`src/rtl/sram_pkg.sv`:
```
// Shared definitions for the SRAM access controller.
// Provides the RV32 load/store size codes, the controller state encoding,
// the default array depth and a funct3 legality helper.
package sram_pkg;

    localparam int unsigned DEFAULT_DEPTH = 64;

    // RV32 load/store funct3 size/sign codes
    localparam logic [2:0] F3_B  = 3'b000;
    localparam logic [2:0] F3_H  = 3'b001;
    localparam logic [2:0] F3_W  = 3'b010;
    localparam logic [2:0] F3_BU = 3'b100;
    localparam logic [2:0] F3_HU = 3'b101;

    typedef enum logic [1:0] {
        IDLE,
        ACCESS,
        CAPTURE,
        RESP
    } state_e;

    // Unknown codes are illegal; the unsigned forms are legal only for loads.
    function automatic logic funct3_illegal(input logic [2:0] f3, input logic we);
        case (f3)
            F3_B, F3_H, F3_W: return 1'b0;
            F3_BU, F3_HU:     return we;
            default:          return 1'b1;
        endcase
    endfunction

endpackage

```
`src/rtl/sram_access_ctrl_if.sv`:
```
// LSU-side request/response bundle of the SRAM access controller.
// master: the LSU (drives requests, accepts responses).
// slave:  the controller (accepts requests, drives responses).
interface sram_access_ctrl_if #(
    parameter int unsigned ADDR_W = 32
) ();

    logic              req_valid;
    logic              req_ready;
    logic              req_we;
    logic [2:0]        req_funct3;
    logic [ADDR_W-1:0] req_addr;
    logic [31:0]       req_wdata;
    logic              rsp_valid;
    logic              rsp_ready;
    logic [31:0]       rsp_rdata;
    logic              rsp_err;

    modport master (
        output req_valid, req_we, req_funct3, req_addr, req_wdata, rsp_ready,
        input  req_ready, rsp_valid, rsp_rdata, rsp_err
    );

    modport slave (
        input  req_valid, req_we, req_funct3, req_addr, req_wdata, rsp_ready,
        output req_ready, rsp_valid, rsp_rdata, rsp_err
    );

endinterface

```
`src/rtl/sram_lane_align.sv`:
```
// Byte-lane alignment for the SRAM access controller (purely combinational).
// Ports:
//   funct3_i      size/sign code
//   addr_lo_i     byte offset within the word
//   wdata_i       right-aligned store data
//   rdata_i       raw array word
//   byte_sel_o    per-byte lane enables
//   sram_datain_o store data replicated across lanes
//   rdata_ext_o   extracted, sign/zero-extended load data
//   misalign_o    access not naturally aligned for its size
module sram_lane_align
    import sram_pkg::*;
(
    input  logic [2:0]  funct3_i,
    input  logic [1:0]  addr_lo_i,
    input  logic [31:0] wdata_i,
    input  logic [31:0] rdata_i,
    output logic [3:0]  byte_sel_o,
    output logic [31:0] sram_datain_o,
    output logic [31:0] rdata_ext_o,
    output logic        misalign_o
);

    logic [7:0]  rd_byte;
    logic [15:0] rd_half;

    assign rd_byte = rdata_i[{addr_lo_i, 3'b000} +: 8];
    assign rd_half = addr_lo_i[1] ? rdata_i[31:16] : rdata_i[15:0];

    always_comb begin
        byte_sel_o    = 4'b0000;
        sram_datain_o = 32'h0;
        rdata_ext_o   = 32'h0;
        misalign_o    = 1'b0;
        case (funct3_i)
            F3_B, F3_BU: begin
                byte_sel_o    = 4'b0001 << addr_lo_i;
                sram_datain_o = {4{wdata_i[7:0]}};
                rdata_ext_o   = (funct3_i == F3_B) ? {{24{rd_byte[7]}}, rd_byte}
                                                   : {24'h0, rd_byte};
            end
            F3_H, F3_HU: begin
                misalign_o    = addr_lo_i[0];
                byte_sel_o    = addr_lo_i[1] ? 4'b1100 : 4'b0011;
                sram_datain_o = {2{wdata_i[15:0]}};
                rdata_ext_o   = (funct3_i == F3_H) ? {{16{rd_half[15]}}, rd_half}
                                                   : {16'h0, rd_half};
            end
            F3_W: begin
                misalign_o    = |addr_lo_i;
                byte_sel_o    = 4'b1111;
                sram_datain_o = wdata_i;
                rdata_ext_o   = rdata_i;
            end
            default: ;
        endcase
    end

endmodule

```
`src/rtl/sram_access_ctrl.sv`:
```
// Initiator side of the SRAM word array: accepts one LSU load/store at a time,
// drives the array for one cycle and returns a single response.
// Ports:
//   clk, rst_n     clock, synchronous active-low reset
//   bus            LSU request/response handshake (slave side)
//   wordline       one-hot word select
//   byte_sel       per-byte lane enables
//   sram_datain    lane-replicated write data
//   read_enable    array read strobe
//   write_enable   array write strobe
//   sram_dataout   array read word, valid the cycle after read_enable
module sram_access_ctrl
    import sram_pkg::*;
#(
    parameter int unsigned DEPTH  = DEFAULT_DEPTH,
    parameter int unsigned ADDR_W = 32
) (
    input  logic              clk,
    input  logic              rst_n,
    sram_access_ctrl_if.slave bus,
    output logic [DEPTH-1:0]  wordline,
    output logic [3:0]        byte_sel,
    output logic [31:0]       sram_datain,
    output logic              read_enable,
    output logic              write_enable,
    input  logic [31:0]       sram_dataout
);

    localparam int unsigned       IdxW   = $clog2(DEPTH);
    localparam logic [ADDR_W-1:0] DepthW = ADDR_W'(DEPTH);

    state_e           state_q;
    logic [2:0]       funct3_q;
    logic [1:0]       addr_lo_q;
    logic             we_q;
    logic [DEPTH-1:0] wordline_q;
    logic [3:0]       byte_sel_q;
    logic [31:0]      sram_datain_q;
    logic             read_enable_q;
    logic             write_enable_q;
    logic             rsp_valid_q;
    logic [31:0]      rsp_rdata_q;
    logic             rsp_err_q;

    logic [2:0]  la_funct3;
    logic [1:0]  la_addr_lo;
    logic [3:0]  la_byte_sel;
    logic [31:0] la_datain;
    logic [31:0] la_rdata_ext;
    logic        la_misalign;
    logic        out_of_range;
    logic        req_bad;

    // The aligner sees the incoming request while idle (to set up the access)
    // and the registered request afterwards (to extract load data).
    assign la_funct3  = (state_q == IDLE) ? bus.req_funct3    : funct3_q;
    assign la_addr_lo = (state_q == IDLE) ? bus.req_addr[1:0] : addr_lo_q;

    sram_lane_align u_lane_align (
        .funct3_i      (la_funct3),
        .addr_lo_i     (la_addr_lo),
        .wdata_i       (bus.req_wdata),
        .rdata_i       (sram_dataout),
        .byte_sel_o    (la_byte_sel),
        .sram_datain_o (la_datain),
        .rdata_ext_o   (la_rdata_ext),
        .misalign_o    (la_misalign)
    );

    assign out_of_range = {2'b00, bus.req_addr[ADDR_W-1:2]} >= DepthW;
    assign req_bad      = la_misalign | out_of_range
                        | funct3_illegal(bus.req_funct3, bus.req_we);

    always_ff @(posedge clk) begin
        if (!rst_n) begin
            state_q        <= IDLE;
            funct3_q       <= 3'b000;
            addr_lo_q      <= 2'b00;
            we_q           <= 1'b0;
            wordline_q     <= '0;
            byte_sel_q     <= 4'b0000;
            sram_datain_q  <= 32'h0;
            read_enable_q  <= 1'b0;
            write_enable_q <= 1'b0;
            rsp_valid_q    <= 1'b0;
            rsp_rdata_q    <= 32'h0;
            rsp_err_q      <= 1'b0;
        end else begin
            // Array strobes last exactly one cycle unless re-armed below.
            wordline_q     <= '0;
            byte_sel_q     <= 4'b0000;
            sram_datain_q  <= 32'h0;
            read_enable_q  <= 1'b0;
            write_enable_q <= 1'b0;
            unique case (state_q)
                IDLE: begin
                    if (bus.req_valid) begin
                        funct3_q  <= bus.req_funct3;
                        addr_lo_q <= bus.req_addr[1:0];
                        we_q      <= bus.req_we;
                        if (req_bad) begin
                            state_q     <= RESP;
                            rsp_valid_q <= 1'b1;
                            rsp_err_q   <= 1'b1;
                            rsp_rdata_q <= 32'h0;
                        end else begin
                            state_q        <= ACCESS;
                            wordline_q     <= {{(DEPTH-1){1'b0}}, 1'b1}
                                              << bus.req_addr[IdxW+1:2];
                            byte_sel_q     <= la_byte_sel;
                            sram_datain_q  <= la_datain;
                            write_enable_q <= bus.req_we;
                            read_enable_q  <= ~bus.req_we;
                        end
                    end
                end
                ACCESS: begin
                    if (we_q) begin
                        state_q     <= RESP;
                        rsp_valid_q <= 1'b1;
                        rsp_err_q   <= 1'b0;
                        rsp_rdata_q <= 32'h0;
                    end else begin
                        state_q <= CAPTURE;
                    end
                end
                CAPTURE: begin
                    state_q     <= RESP;
                    rsp_valid_q <= 1'b1;
                    rsp_err_q   <= 1'b0;
                    rsp_rdata_q <= la_rdata_ext;
                end
                RESP: begin
                    if (bus.rsp_ready) begin
                        state_q     <= IDLE;
                        rsp_valid_q <= 1'b0;
                        rsp_err_q   <= 1'b0;
                        rsp_rdata_q <= 32'h0;
                    end
                end
                default: state_q <= IDLE;
            endcase
        end
    end

    assign bus.req_ready = (state_q == IDLE);
    assign bus.rsp_valid = rsp_valid_q;
    assign bus.rsp_rdata = rsp_rdata_q;
    assign bus.rsp_err   = rsp_err_q;

    // Array outputs are killed while reset is low so an access that is in
    // flight when reset arrives never reaches the array.
    assign wordline     = rst_n ? wordline_q    : '0;
    assign byte_sel     = rst_n ? byte_sel_q    : 4'b0000;
    assign sram_datain  = rst_n ? sram_datain_q : 32'h0;
    assign read_enable  = rst_n & read_enable_q;
    assign write_enable = rst_n & write_enable_q;

endmodule

```
`src/flat_wrapper.sv`:
```
// flat-port wrapper written by rule: the top's interface ports become plain ports
module sram_access_ctrl_flat import sram_pkg::*;
#(
    parameter int unsigned DEPTH  = DEFAULT_DEPTH,
    parameter int unsigned ADDR_W = 32
)
  (clk, rst_n, wordline, byte_sel, sram_datain, read_enable, write_enable, sram_dataout, bus_req_valid, bus_req_we, bus_req_funct3, bus_req_addr, bus_req_wdata, bus_rsp_ready, bus_req_ready, bus_rsp_valid, bus_rsp_rdata, bus_rsp_err);
  sram_access_ctrl_if #(.ADDR_W(ADDR_W)) bus_i ();
  input  logic clk;
  input  logic rst_n;
  output logic [DEPTH-1:0] wordline;
  output logic [3:0] byte_sel;
  output logic [31:0] sram_datain;
  output logic read_enable;
  output logic write_enable;
  input  logic [31:0] sram_dataout;
  input wire logic [$bits(bus_i.req_valid)-1:0] bus_req_valid;
  input wire logic [$bits(bus_i.req_we)-1:0] bus_req_we;
  input wire logic [$bits(bus_i.req_funct3)-1:0] bus_req_funct3;
  input wire logic [$bits(bus_i.req_addr)-1:0] bus_req_addr;
  input wire logic [$bits(bus_i.req_wdata)-1:0] bus_req_wdata;
  input wire logic [$bits(bus_i.rsp_ready)-1:0] bus_rsp_ready;
  output wire logic [$bits(bus_i.req_ready)-1:0] bus_req_ready;
  output wire logic [$bits(bus_i.rsp_valid)-1:0] bus_rsp_valid;
  output wire logic [$bits(bus_i.rsp_rdata)-1:0] bus_rsp_rdata;
  output wire logic [$bits(bus_i.rsp_err)-1:0] bus_rsp_err;
  assign bus_i.req_valid = bus_req_valid;
  assign bus_i.req_we = bus_req_we;
  assign bus_i.req_funct3 = bus_req_funct3;
  assign bus_i.req_addr = bus_req_addr;
  assign bus_i.req_wdata = bus_req_wdata;
  assign bus_i.rsp_ready = bus_rsp_ready;
  assign bus_req_ready = bus_i.req_ready;
  assign bus_rsp_valid = bus_i.rsp_valid;
  assign bus_rsp_rdata = bus_i.rsp_rdata;
  assign bus_rsp_err = bus_i.rsp_err;
  sram_access_ctrl #(.DEPTH(DEPTH), .ADDR_W(ADDR_W)) u_core (.clk(clk), .rst_n(rst_n), .bus(bus_i), .wordline(wordline), .byte_sel(byte_sel), .sram_datain(sram_datain), .read_enable(read_enable), .write_enable(write_enable), .sram_dataout(sram_dataout));
endmodule
```
`config.mk`:
```
export PLATFORM = asap7
export DESIGN_NAME = sram_access_ctrl_flat
export DESIGN_NICKNAME = d
export VERILOG_FILES = /design/src/rtl/sram_pkg.sv /design/src/rtl/sram_access_ctrl_if.sv /design/src/rtl/sram_lane_align.sv /design/src/rtl/sram_access_ctrl.sv /design/src/flat_wrapper.sv
export SDC_FILE = /design/constraint.sdc
export NUM_CORES = 1
export LEC_CHECK = 0
export BUFFER_PORTS_ARGS = -buffer_cell BUFx2_ASAP7_75t_R
export CAP_MARGIN = 25
export CELL_PAD_IN_SITES_DETAIL_PLACEMENT = 0
export CELL_PAD_IN_SITES_GLOBAL_PLACEMENT = 1
export CORE_MARGIN = 2
export CORE_UTILIZATION = 40
export CORNER = WC
export CTS_CLUSTER_SIZE = 10
export DETAILED_ROUTE_END_ITERATION = 10
export PLACE_DENSITY = 0.84
export SYNTH_ARGS = -nofsm -noshare
export SYNTH_HDL_FRONTEND = slang
export SYNTH_SLANG_ARGS = --single-unit
```
`constraint.sdc`:
```
# times in ps, capacitances in fF
create_clock -name clk -period 930 [get_ports clk]
set_input_delay 93 -clock clk [delete_from_list [all_inputs] [get_ports clk]]
set_output_delay 93 -clock clk [all_outputs]
set_load 1 [all_outputs]
```
==> results of run 1 <==
==> area by class of cell <==
class	count	area (µm²)
clock inverter	7	0.685
tap	114	3.32
fill	1296	121
sequential	144	42.0
inverter	153	6.72
timing repair buffer	256	18.8
multi-input combinational	409	42.9
clock buffer	23	5.39
==> synth_stat cells (2+ instances only) <==
| cell | number | area share (%) |
|---|---|---|
| INVx1 | 152 | 6.7 |
| DFFHQNx1 | 144 | 42 |
| AND2x2 | 132 | 12 |
| BUFx2 | 64 | 4.7 |
| AND3x1 | 53 | 4.7 |
| BUFx3 | 34 | 3.0 |
| AO32x1 | 32 | 3.8 |
| AND5x1 | 26 | 3.1 |
| AND4x1 | 25 | 2.6 |
| AO221x1 | 25 | 3.7 |
| AO22x1 | 17 | 2.2 |
| AO222x2 | 16 | 2.8 |
| NAND2x1 | 15 | 1.3 |
| AO21x1 | 13 | 1.1 |
| OA21x2 | 12 | 1.2 |
| OA211x2 | 10 | 1.2 |
| OR3x1 | 6 | 0.53 |
| OR4x1 | 5 | 0.51 |
| AOI22x1 | 4 | 0.59 |
| OR5x1 | 4 | 0.47 |
| NOR2x1 | 3 | 0.26 |
| OR2x2 | 3 | 0.26 |
| NAND2x2 | 2 | 0.29 |
| OAI21x1 | 2 | 0.23 |
==> per-layer routing <==
metal	GRT usage (%)	vias to the layer above
M7	0	-
M6	0	0
M5	3.65	0
M4	3.86	147
M3	15.1	606
M2	16.9	4015
M1	-	3065
==> power by group through the flow <==
stage / clock network (mW) / logic (mW) / registers [mW]
6_report: 0.160 / 0.0655 / 0.153
5_1_grt: 0.166 / 0.0687 / 0.153
4_1_cts: 0.161 / 0.0651 / 0.153
3_5_place_dp: 0 / 0.0647 / 0.158
3_3_place_gp: 0 / 0.0645 / 0.158
2_1_floorplan: 0 / 0.0547 / 0.157
==> cells by family after synthesis <==
group | after synthesis | share of synthesized area, %
AO/OA/AOI/OAI | 135 | 17.6
flip-flops | 144 | 42.3
buffers and inverters | 252 | 14.6
AND/OR/NAND/NOR | 274 | 25.6
==> final timing paths <==
kind | from | endpoint | depth (start not counted)
worst min register to register | u_core.bus.rsp_valid$_SDFFE_PN0P_ | u_core.bus.rsp_valid$_SDFFE_PN0P_ | 1
worst max register to register | u_core.state_q[1]$_SDFFE_PN0P_ | u_core.wordline_q[53]$_SDFF_PP0_ | 8
worst max-delay path | u_core.state_q[1]$_SDFFE_PN0P_ | u_core.wordline_q[53]$_SDFF_PP0_ | 8
worst min-delay path | bus_req_wdata[2] | u_core.sram_datain_q[2]$_SDFF_PP0_ | 2
==> through the flow <==
step	utilization (%)	cells	hold slack [ps]	area, µm²
floorplan	-	805	75.7	99.3
detailed placement	46.9	1068	81.4	113
global placement	46.9	1068	81.2	113
CTS	49.6	1102	0.0502	119
global route	49.7	1106	1.36	120
finish	49.7	1106	8.06	120
==> sequential cells by signal (all words and copies together), names as in the netlist <==
name,cells
u_core.bus.rsp_err,1
u_core.byte_sel_q,4
u_core.wordline_q,64
u_core.addr_lo_q,2
u_core.bus.rsp_valid,1
u_core.read_enable_q,1
u_core.state_q,2
u_core.we_q,1
u_core.sram_datain_q,32
u_core.write_enable_q,1
u_core.bus.rsp_rdata,32
u_core.funct3_q,3
==> repair_timing <==
action,4_1_cts,5_1_grt
hold buffers,4,4
resized for setup,0,0
endpoints found under the hold margin,4,4
setup buffers,0,0
==> insert_results.sql, run 1 <==
INSERT INTO impl_metrics (metric_group, metric, value, unit) VALUES
('run_status', 'status', 'complete, no violations', ''),
('finish', 'mostFrequentLayoutCell', 'BUFx2', ''),
('cts', 'cts_num_sinks', '144', ''),
('floorplan', 'pin_count', '241', ''),
('timing', 'post-route-worst-setup-slack', '206', 'ps'),
('worst_setup_path', 'r2r_setup_slack', '206', 'ps'),
('finish', 'share_of_post_route_cells_with_drive_strength_above_1', '46.7', '%'),
('power_and_ir_drop', 'design_power_total', '0.378', 'mW'),
('timing', 'rsz0062_at_grt', 'no', ''),
('cts', 'cts.reportedPaths.clkPinSlew', '24', 'ps'),
('detailed_routing', 'antenna_left', '0', ''),
('min_path', 'worst_hold_path_type', 'in2reg', ''),
('detailed_routing', 'dr.pass1.iters', '4', ''),
('grt', 'grt_pass1_vias', '7009', ''),
('detailed_routing', 'route.final.wire_length', '2690', 'µm'),
('power_and_ir_drop', 'power.internal', '0.281', 'mW'),
('timing', 'timing_worst_slew_pin_value', '206', 'ps'),
('floorplan', 'die_w', '19.8', 'µm'),
('finish', 'layout_common_cells', '254 x BUFx2, 152 x INVx1, 144 x DFFHQNx1, 132 x AND2x2, 53 x AND3x1', ''),
('worst_setup_path', 'crit_family', 'simple AND/OR/NAND/NOR gates', ''),
('placed_design', 'place_hpwl', '2060', 'µm'),
('detailed_routing', 'routed_via_density', '7.08', ''),
('worst_setup_path', 'worst_path_max_delay_cell', 'DFFHQNx1', ''),
('timing', 'achievable-frequency', '1380', 'MHz'),
('synthesis', 'yosysSeqAreaShare', '42.3', '%'),
('timing', 'finalWorstPathRequiredPeriod', '724', 'ps'),
('cts', 'cts-buffers-inserted', '17', ''),
('synthesis', 'post_synth_num_cell_types', '30', ''),
('power_and_ir_drop', 'power.net_switching', '0.0954', 'mW'),
('cts', 'clock_latency', '124', 'ps'),
('placed_design', 'place.port_buffers', '240', ''),
('timing', 'max_slew_margin', '35.5', '%'),
('finish', 'antenna_cells_inserted', '0', ''),
('finish', 'nNetsFinal', '1085', ''),
('detailed_routing', 'm2_wire_length', '973', 'µm'),
('detailed_routing', 'wl_m3', '1200', 'µm'),
('worst_setup_path', 'timing.critical_path.to_type', 'register', ''),
('synthesis', 'postSynthAreaPerCell', '0.123', 'µm²'),
('power_and_ir_drop', 'netSwitchingFraction', '25.2', '%'),
('power_and_ir_drop', 'clkPwrFrac', '42.4', '%'),
('power_and_ir_drop', 'comb_power_share', '17.3', '%'),
('cts', 'clock_tree.buffer_depth', '2', ''),
('worst_setup_path', 'cpPeakStageDelay', '118', 'ps'),
('finish', 'syn2layout_area_growth', '20.6', '%'),
('placed_design', 'final_weighted_congestion_of_routability_driven_global_placement', '0.579', ''),
('synthesis', 'syn-instance-count', '805', ''),
('detailed_routing', 'drt_iter0_markers', '238', ''),
('timing', 'setup-violations-final', '0', ''),
('worst_setup_path', 'worst_ep_arrival_time', '826', 'ps'),
('cts', 'clock_tree_from_tritoncts', 'built', ''),
('detailed_routing', 'top_layer_used', 'M5', ''),
('flow_run', 'max_cap_violations', '0', ''),
('power_and_ir_drop', 'worst_ir_drop_vdd', '1090', 'µV'),
('synthesis', 'synth_seq_cells', '144', ''),
('synthesis', 'yosys_warnings', '1', ''),
('power_and_ir_drop', 'power.leakage', '1650', 'nW'),
('timing', 'fin_worst_skew', '8.36', 'ps'),
('timing', 'drv_slew', '0', ''),
('worst_setup_path', 'crit_fanout', '29', ''),
('timing', 'hold_viol', '0', ''),
('placed_design', 'post-place-ws', '209', 'ps'),
('synthesis', 'share_of_flip_flops_with_an_asynchronous_set_or_reset_after_synthesis', '0', '%'),
('floorplan', 'rows', '57', ''),
('grt', 'total_gr_overflow', '0', ''),
('detailed_routing', 'm4WireLength', '336', 'µm'),
('floorplan', 'design.core.area', '241', 'µm²'),
('cts', 'cts_root_buffer', 'BUFx4', ''),
('worst_setup_path', 'critical_path.startpoint_type', 'register', ''),
('power_and_ir_drop', 'seq_power_share', '40.3', '%'),
('detailed_routing', 'remaining_drc_errors', '0', ''),
('worst_setup_path', 'critPathKind', 'reg2reg', '');
No activity file was read; power rests on OpenSTA's default activity.
==> inputs of run 2 (changes only) <==
--- a/config.mk
+++ b/config.mk
@@ -10,11 +10,11 @@
 export CELL_PAD_IN_SITES_DETAIL_PLACEMENT = 0
 export CELL_PAD_IN_SITES_GLOBAL_PLACEMENT = 1
 export CORE_MARGIN = 2
-export CORE_UTILIZATION = 40
+export CORE_UTILIZATION = 36
 export CORNER = WC
 export CTS_CLUSTER_SIZE = 10
 export DETAILED_ROUTE_END_ITERATION = 10
-export PLACE_DENSITY = 0.84
+export PLACE_DENSITY = 0.8
 export SYNTH_ARGS = -nofsm -noshare
 export SYNTH_HDL_FRONTEND = slang
 export SYNTH_SLANG_ARGS = --single-unit
==> constraint.sdc (replaced) <==
# times in ps, capacitances in fF
create_clock -name clk -period 660 [get_ports clk]
set_input_delay 66 -clock clk [delete_from_list [all_inputs] [get_ports clk]]
set_output_delay 66 -clock clk [all_outputs]
set_load 1 [all_outputs]
==> insert_results.sql, run 2 (same netlist as run 1, synthesis figures left out) <==
INSERT INTO impl_metrics (metric_group, metric, value, unit) VALUES
('cts', 'cts-buffers-inserted', '17', ''),
('detailed_routing', 'dr.pass1.iters', '5', ''),
('worst_setup_path', 'crit_family', 'simple AND/OR/NAND/NOR gates', ''),
('floorplan', 'pin_count', '241', ''),
('placed_design', 'final_weighted_congestion_of_routability_driven_global_placement', '0.556', ''),
('floorplan', 'initial_utilization', '37.1', '%'),
('timing', 'fin_worst_hold_slack', '5.89', 'ps'),
('timing', 'finalWorstPathRequiredPeriod', '615', 'ps'),
('power_and_ir_drop', 'power.leakage', '1670', 'nW'),
('detailed_routing', 'antenna_left', '0', ''),
('finish', 'layout_common_cells', '290 x BUFx2, 152 x INVx1, 144 x DFFHQNx1, 132 x AND2x2, 53 x AND3x1', ''),
('finish', 'mostFrequentLayoutCell', 'BUFx2', ''),
('worst_setup_path', 'cpPeakStageDelay', '95', 'ps'),
('worst_setup_path', 'worst_r2r_endpoint', 'u_core.wordline_q[19]$_SDFF_PP0_', ''),
('detailed_routing', 'route.final.wire_length', '2800', 'µm'),
('worst_setup_path', 'crit_fanout', '28', ''),
('power_and_ir_drop', 'comb_power_share', '18.9', '%'),
('worst_setup_path', 'worstRegToRegCells', '8', ''),
('worst_setup_path', 'ordered_list_of_cells_on_the_worst_path', 'NAND2x2 -> INVx3 -> OR3x1 -> NAND2x2 -> AOI221x1 -> AND2x2 -> BUFx2 -> AND5x1', ''),
('cts', 'clock_tree.buffer_depth', '2', ''),
('finish', 'nNetsFinal', '1125', ''),
('timing', 'timing_worst_slew_pin_value', '225', 'ps'),
('floorplan', 'rows', '60', ''),
('flow_run', 'max_cap_violations', '0', ''),
('cts', 'clock_tree_from_tritoncts', 'built', ''),
('detailed_routing', 'm2_wire_length', '992', 'µm'),
('floorplan', 'design.core.area', '268', 'µm²'),
('grt', 'maximum_number_of_pins_on_one_net_before_global_route_repair', '91', ''),
('worst_setup_path', 'critical_path.startpoint_type', 'register', ''),
('min_path', 'whs_endpoint', 'u_core.read_enable_q$_SDFF_PP0_', ''),
('min_path', 'worst_hold_path_type', 'in2reg', ''),
('cts', 'clock_latency', '126', 'ps'),
('timing', 'rsz0062_at_grt', 'no', ''),
('timing', 'drv_slew', '0', ''),
('finish', 'final_core_utilization', '45.8', '%'),
('placed_design', 'place.port_buffers', '240', ''),
('detailed_routing', 'remaining_drc_errors', '0', ''),
('grt', 'grt_pass1_wl', '4130', 'µm'),
('power_and_ir_drop', 'netSwitchingFraction', '27.6', '%'),
('run_status', 'status', 'complete, no violations', ''),
('floorplan', 'die_height', '20.6', 'µm'),
('detailed_routing', 'drt-wirelength-per-cell', '2.42', 'µm'),
('power_and_ir_drop', 'power.internal', '0.369', 'mW'),
('timing', 'max_slew_margin', '29.6', '%'),
('power_and_ir_drop', 'clkPwrFrac', '39.2', '%'),
('worst_setup_path', 'r2r_start', 'u_core.state_q[1]$_SDFFE_PN0P_', ''),
('detailed_routing', 'm4WireLength', '379', 'µm'),
('cts', 'htree_num_levels', '4', ''),
('worst_setup_path', 'critPathKind', 'reg2reg', ''),
('finish', 'fillCellCount', '1356', ''),
('detailed_routing', 'routed_via_density', '6.87', ''),
('finish', 'share_of_post_route_cells_with_drive_strength_above_1', '48.8', '%'),
('detailed_routing', 'wl_m3', '1260', 'µm'),
('cts', 'cts.reportedPaths.clkPinSlew', '24', 'ps'),
('timing', 'achievable-frequency', '1630', 'MHz'),
('finish', 'registers.top_by_ff_count', 'u_core.wordline_q', ''),
('finish', 'antenna_cells_inserted', '0', ''),
('placed_design', 'cells_after_dpl', '1083', ''),
('grt', 'total_gr_overflow', '0', ''),
('timing', 'setup-violations-final', '0', ''),
('power_and_ir_drop', 'worst_ir_drop_vdd', '1580', 'µV'),
('timing', 'fin_worst_skew', '10.7', 'ps'),
('placed_design', 'place_hpwl', '2130', 'µm'),
('finish', 'syn2layout_area_growth', '23.6', '%'),
('cts', 'cts_root_buffer', 'BUFx4', ''),
('worst_setup_path', 'worst_path_max_delay_cell', 'DFFHQNx1', ''),
('timing', 'fin_setup_tns', '0', 'ps'),
('power_and_ir_drop', 'seq_power_share', '41.8', '%'),
('worst_setup_path', 'cp.buffers_inverters', '2', ''),
('finish', 'final_cell_count_no_fill', '1154', ''),
('min_path', 'worstHoldPathCells', '4', ''),
('worst_setup_path', 'critical-path-top-cell-by-count', 'NAND2x2', ''),
('detailed_routing', 'route.vias.total', '7923', ''),
('worst_setup_path', 'timing.critical_path.to_type', 'register', ''),
('floorplan', 'die_w', '20.6', 'µm'),
('timing', 'hold_viol', '0', ''),
('power_and_ir_drop', 'power.net_switching', '0.142', 'mW'),
('floorplan', 'design.die.area', '425', 'µm²'),
('grt', 'grt_usage', '7.66', '%'),
('worst_setup_path', 'critical_path_rt', '774', 'ps'),
('timing', 'period_share', '93.2', '%'),
('finish', 'largest_register_ffs', '64', ''),
('cts', 'cts_num_sinks', '144', ''),
('power_and_ir_drop', 'power_per_cell_area', '4180', 'nW/µm²'),
('worst_setup_path', 'worst_ep_arrival_time', '730', 'ps'),
('grt', 'grt_pass1_vias', '7088', ''),
('min_path', 'min-delay-start', 'bus_req_we', ''),
('detailed_routing', 'drt_iter0_markers', '225', ''),
('worst_setup_path', 'r2r_setup_slack', '45', 'ps');
[run 2: cell types whose count changed in the layout (fill, tap and decap cells not counted)]
cell          before  now
INVx6              2    3
BUFx3              0    4
BUFx4f             0    4
BUFx6f             1    0
CKINVDCx5p33       0    3
INVx3              3    2
BUFx24             4    1
BUFx2            254  290
BUFx10            17   16
[run 2: power groups by stage]
| stage | sequential (mW) | combinational [mW] | clock (mW) |
|---|---|---|---|
| 2_1_floorplan | 0.222 | 0.0768 | 0 |
| 3_3_place_gp | 0.221 | 0.0932 | 0 |
| 3_5_place_dp | 0.221 | 0.0934 | 0 |
| 4_1_cts | 0.214 | 0.0964 | 0.202 |
| 5_1_grt | 0.214 | 0.102 | 0.209 |
| 6_report | 0.214 | 0.0971 | 0.201 |
[run 2: metrics by stage]
stage	setup slack [ps]	cell area [µm²]	power, mW
2_1_floorplan	119	99.3	0.298
3_5_place_dp	59.7	114	0.315
4_1_cts	52.4	122	0.513
3_3_place_gp	71.8	114	0.315
5_1_grt	20.8	123	0.525
6_report	44.8	123	0.512
[run 2: worst max-delay path by stage]
stage / start / end / slack (ps) / cells after the start
2_1_floorplan: u_core.state_q[1]$_SDFFE_PN0P_ / u_core.bus.rsp_rdata[5]$_SDFFE_PN0P_ / 119 / 10
3_3_place_gp: bus_req_addr[19] / u_core.wordline_q[58]$_SDFF_PP0_ / 72 / 8
3_5_place_dp: u_core.state_q[1]$_SDFFE_PN0P_ / u_core.wordline_q[18]$_SDFF_PP0_ / 60 / 8
4_1_cts: u_core.state_q[1]$_SDFFE_PN0P_ / u_core.wordline_q[19]$_SDFF_PP0_ / 52 / 8
5_1_grt: u_core.state_q[1]$_SDFFE_PN0P_ / u_core.wordline_q[19]$_SDFF_PP0_ / 21 / 8
6_report: u_core.state_q[1]$_SDFFE_PN0P_ / u_core.wordline_q[19]$_SDFF_PP0_ / 45 / 8
[run 2: final cells by class]
| type | count | area (µm²) | share of cell area [%] |
|---|---|---|---|
| Inverter | 153 | 6.72 | 5.48 |
| Clock inverter | 10 | 1.69 | 1.38 |
| Sequential cell | 144 | 42.0 | 34.2 |
| Clock buffer | 22 | 4.27 | 3.48 |
| Timing Repair Buffer | 296 | 21.7 | 17.7 |
| Multi-Input combinational cell | 409 | 42.9 | 34.9 |
| Tap cell | 120 | 3.50 | 2.85 |
[run 2: routing by layer]
metal	vias up	GRT usage, %
M1	3147	-
M2	4012	15.8
M3	613	14.5
M4	149	4.42
M5	2	3.02
M6	0	0
M7	-	0
[run 2: tightest hold or removal path, delay by kind of cell]
family	cells	cell delay, ps
buffers and inverters	3	61
and+or+nand+nor	1	21
[run 2: timing repair]
| item | CTS | global route |
|---|---|---|
| setup buffers | 0 | 0 |
| hold buffers | 34 | 5 |
| hold endpoints to repair | 28 | 5 |
| resized for setup | 0 | 0 |
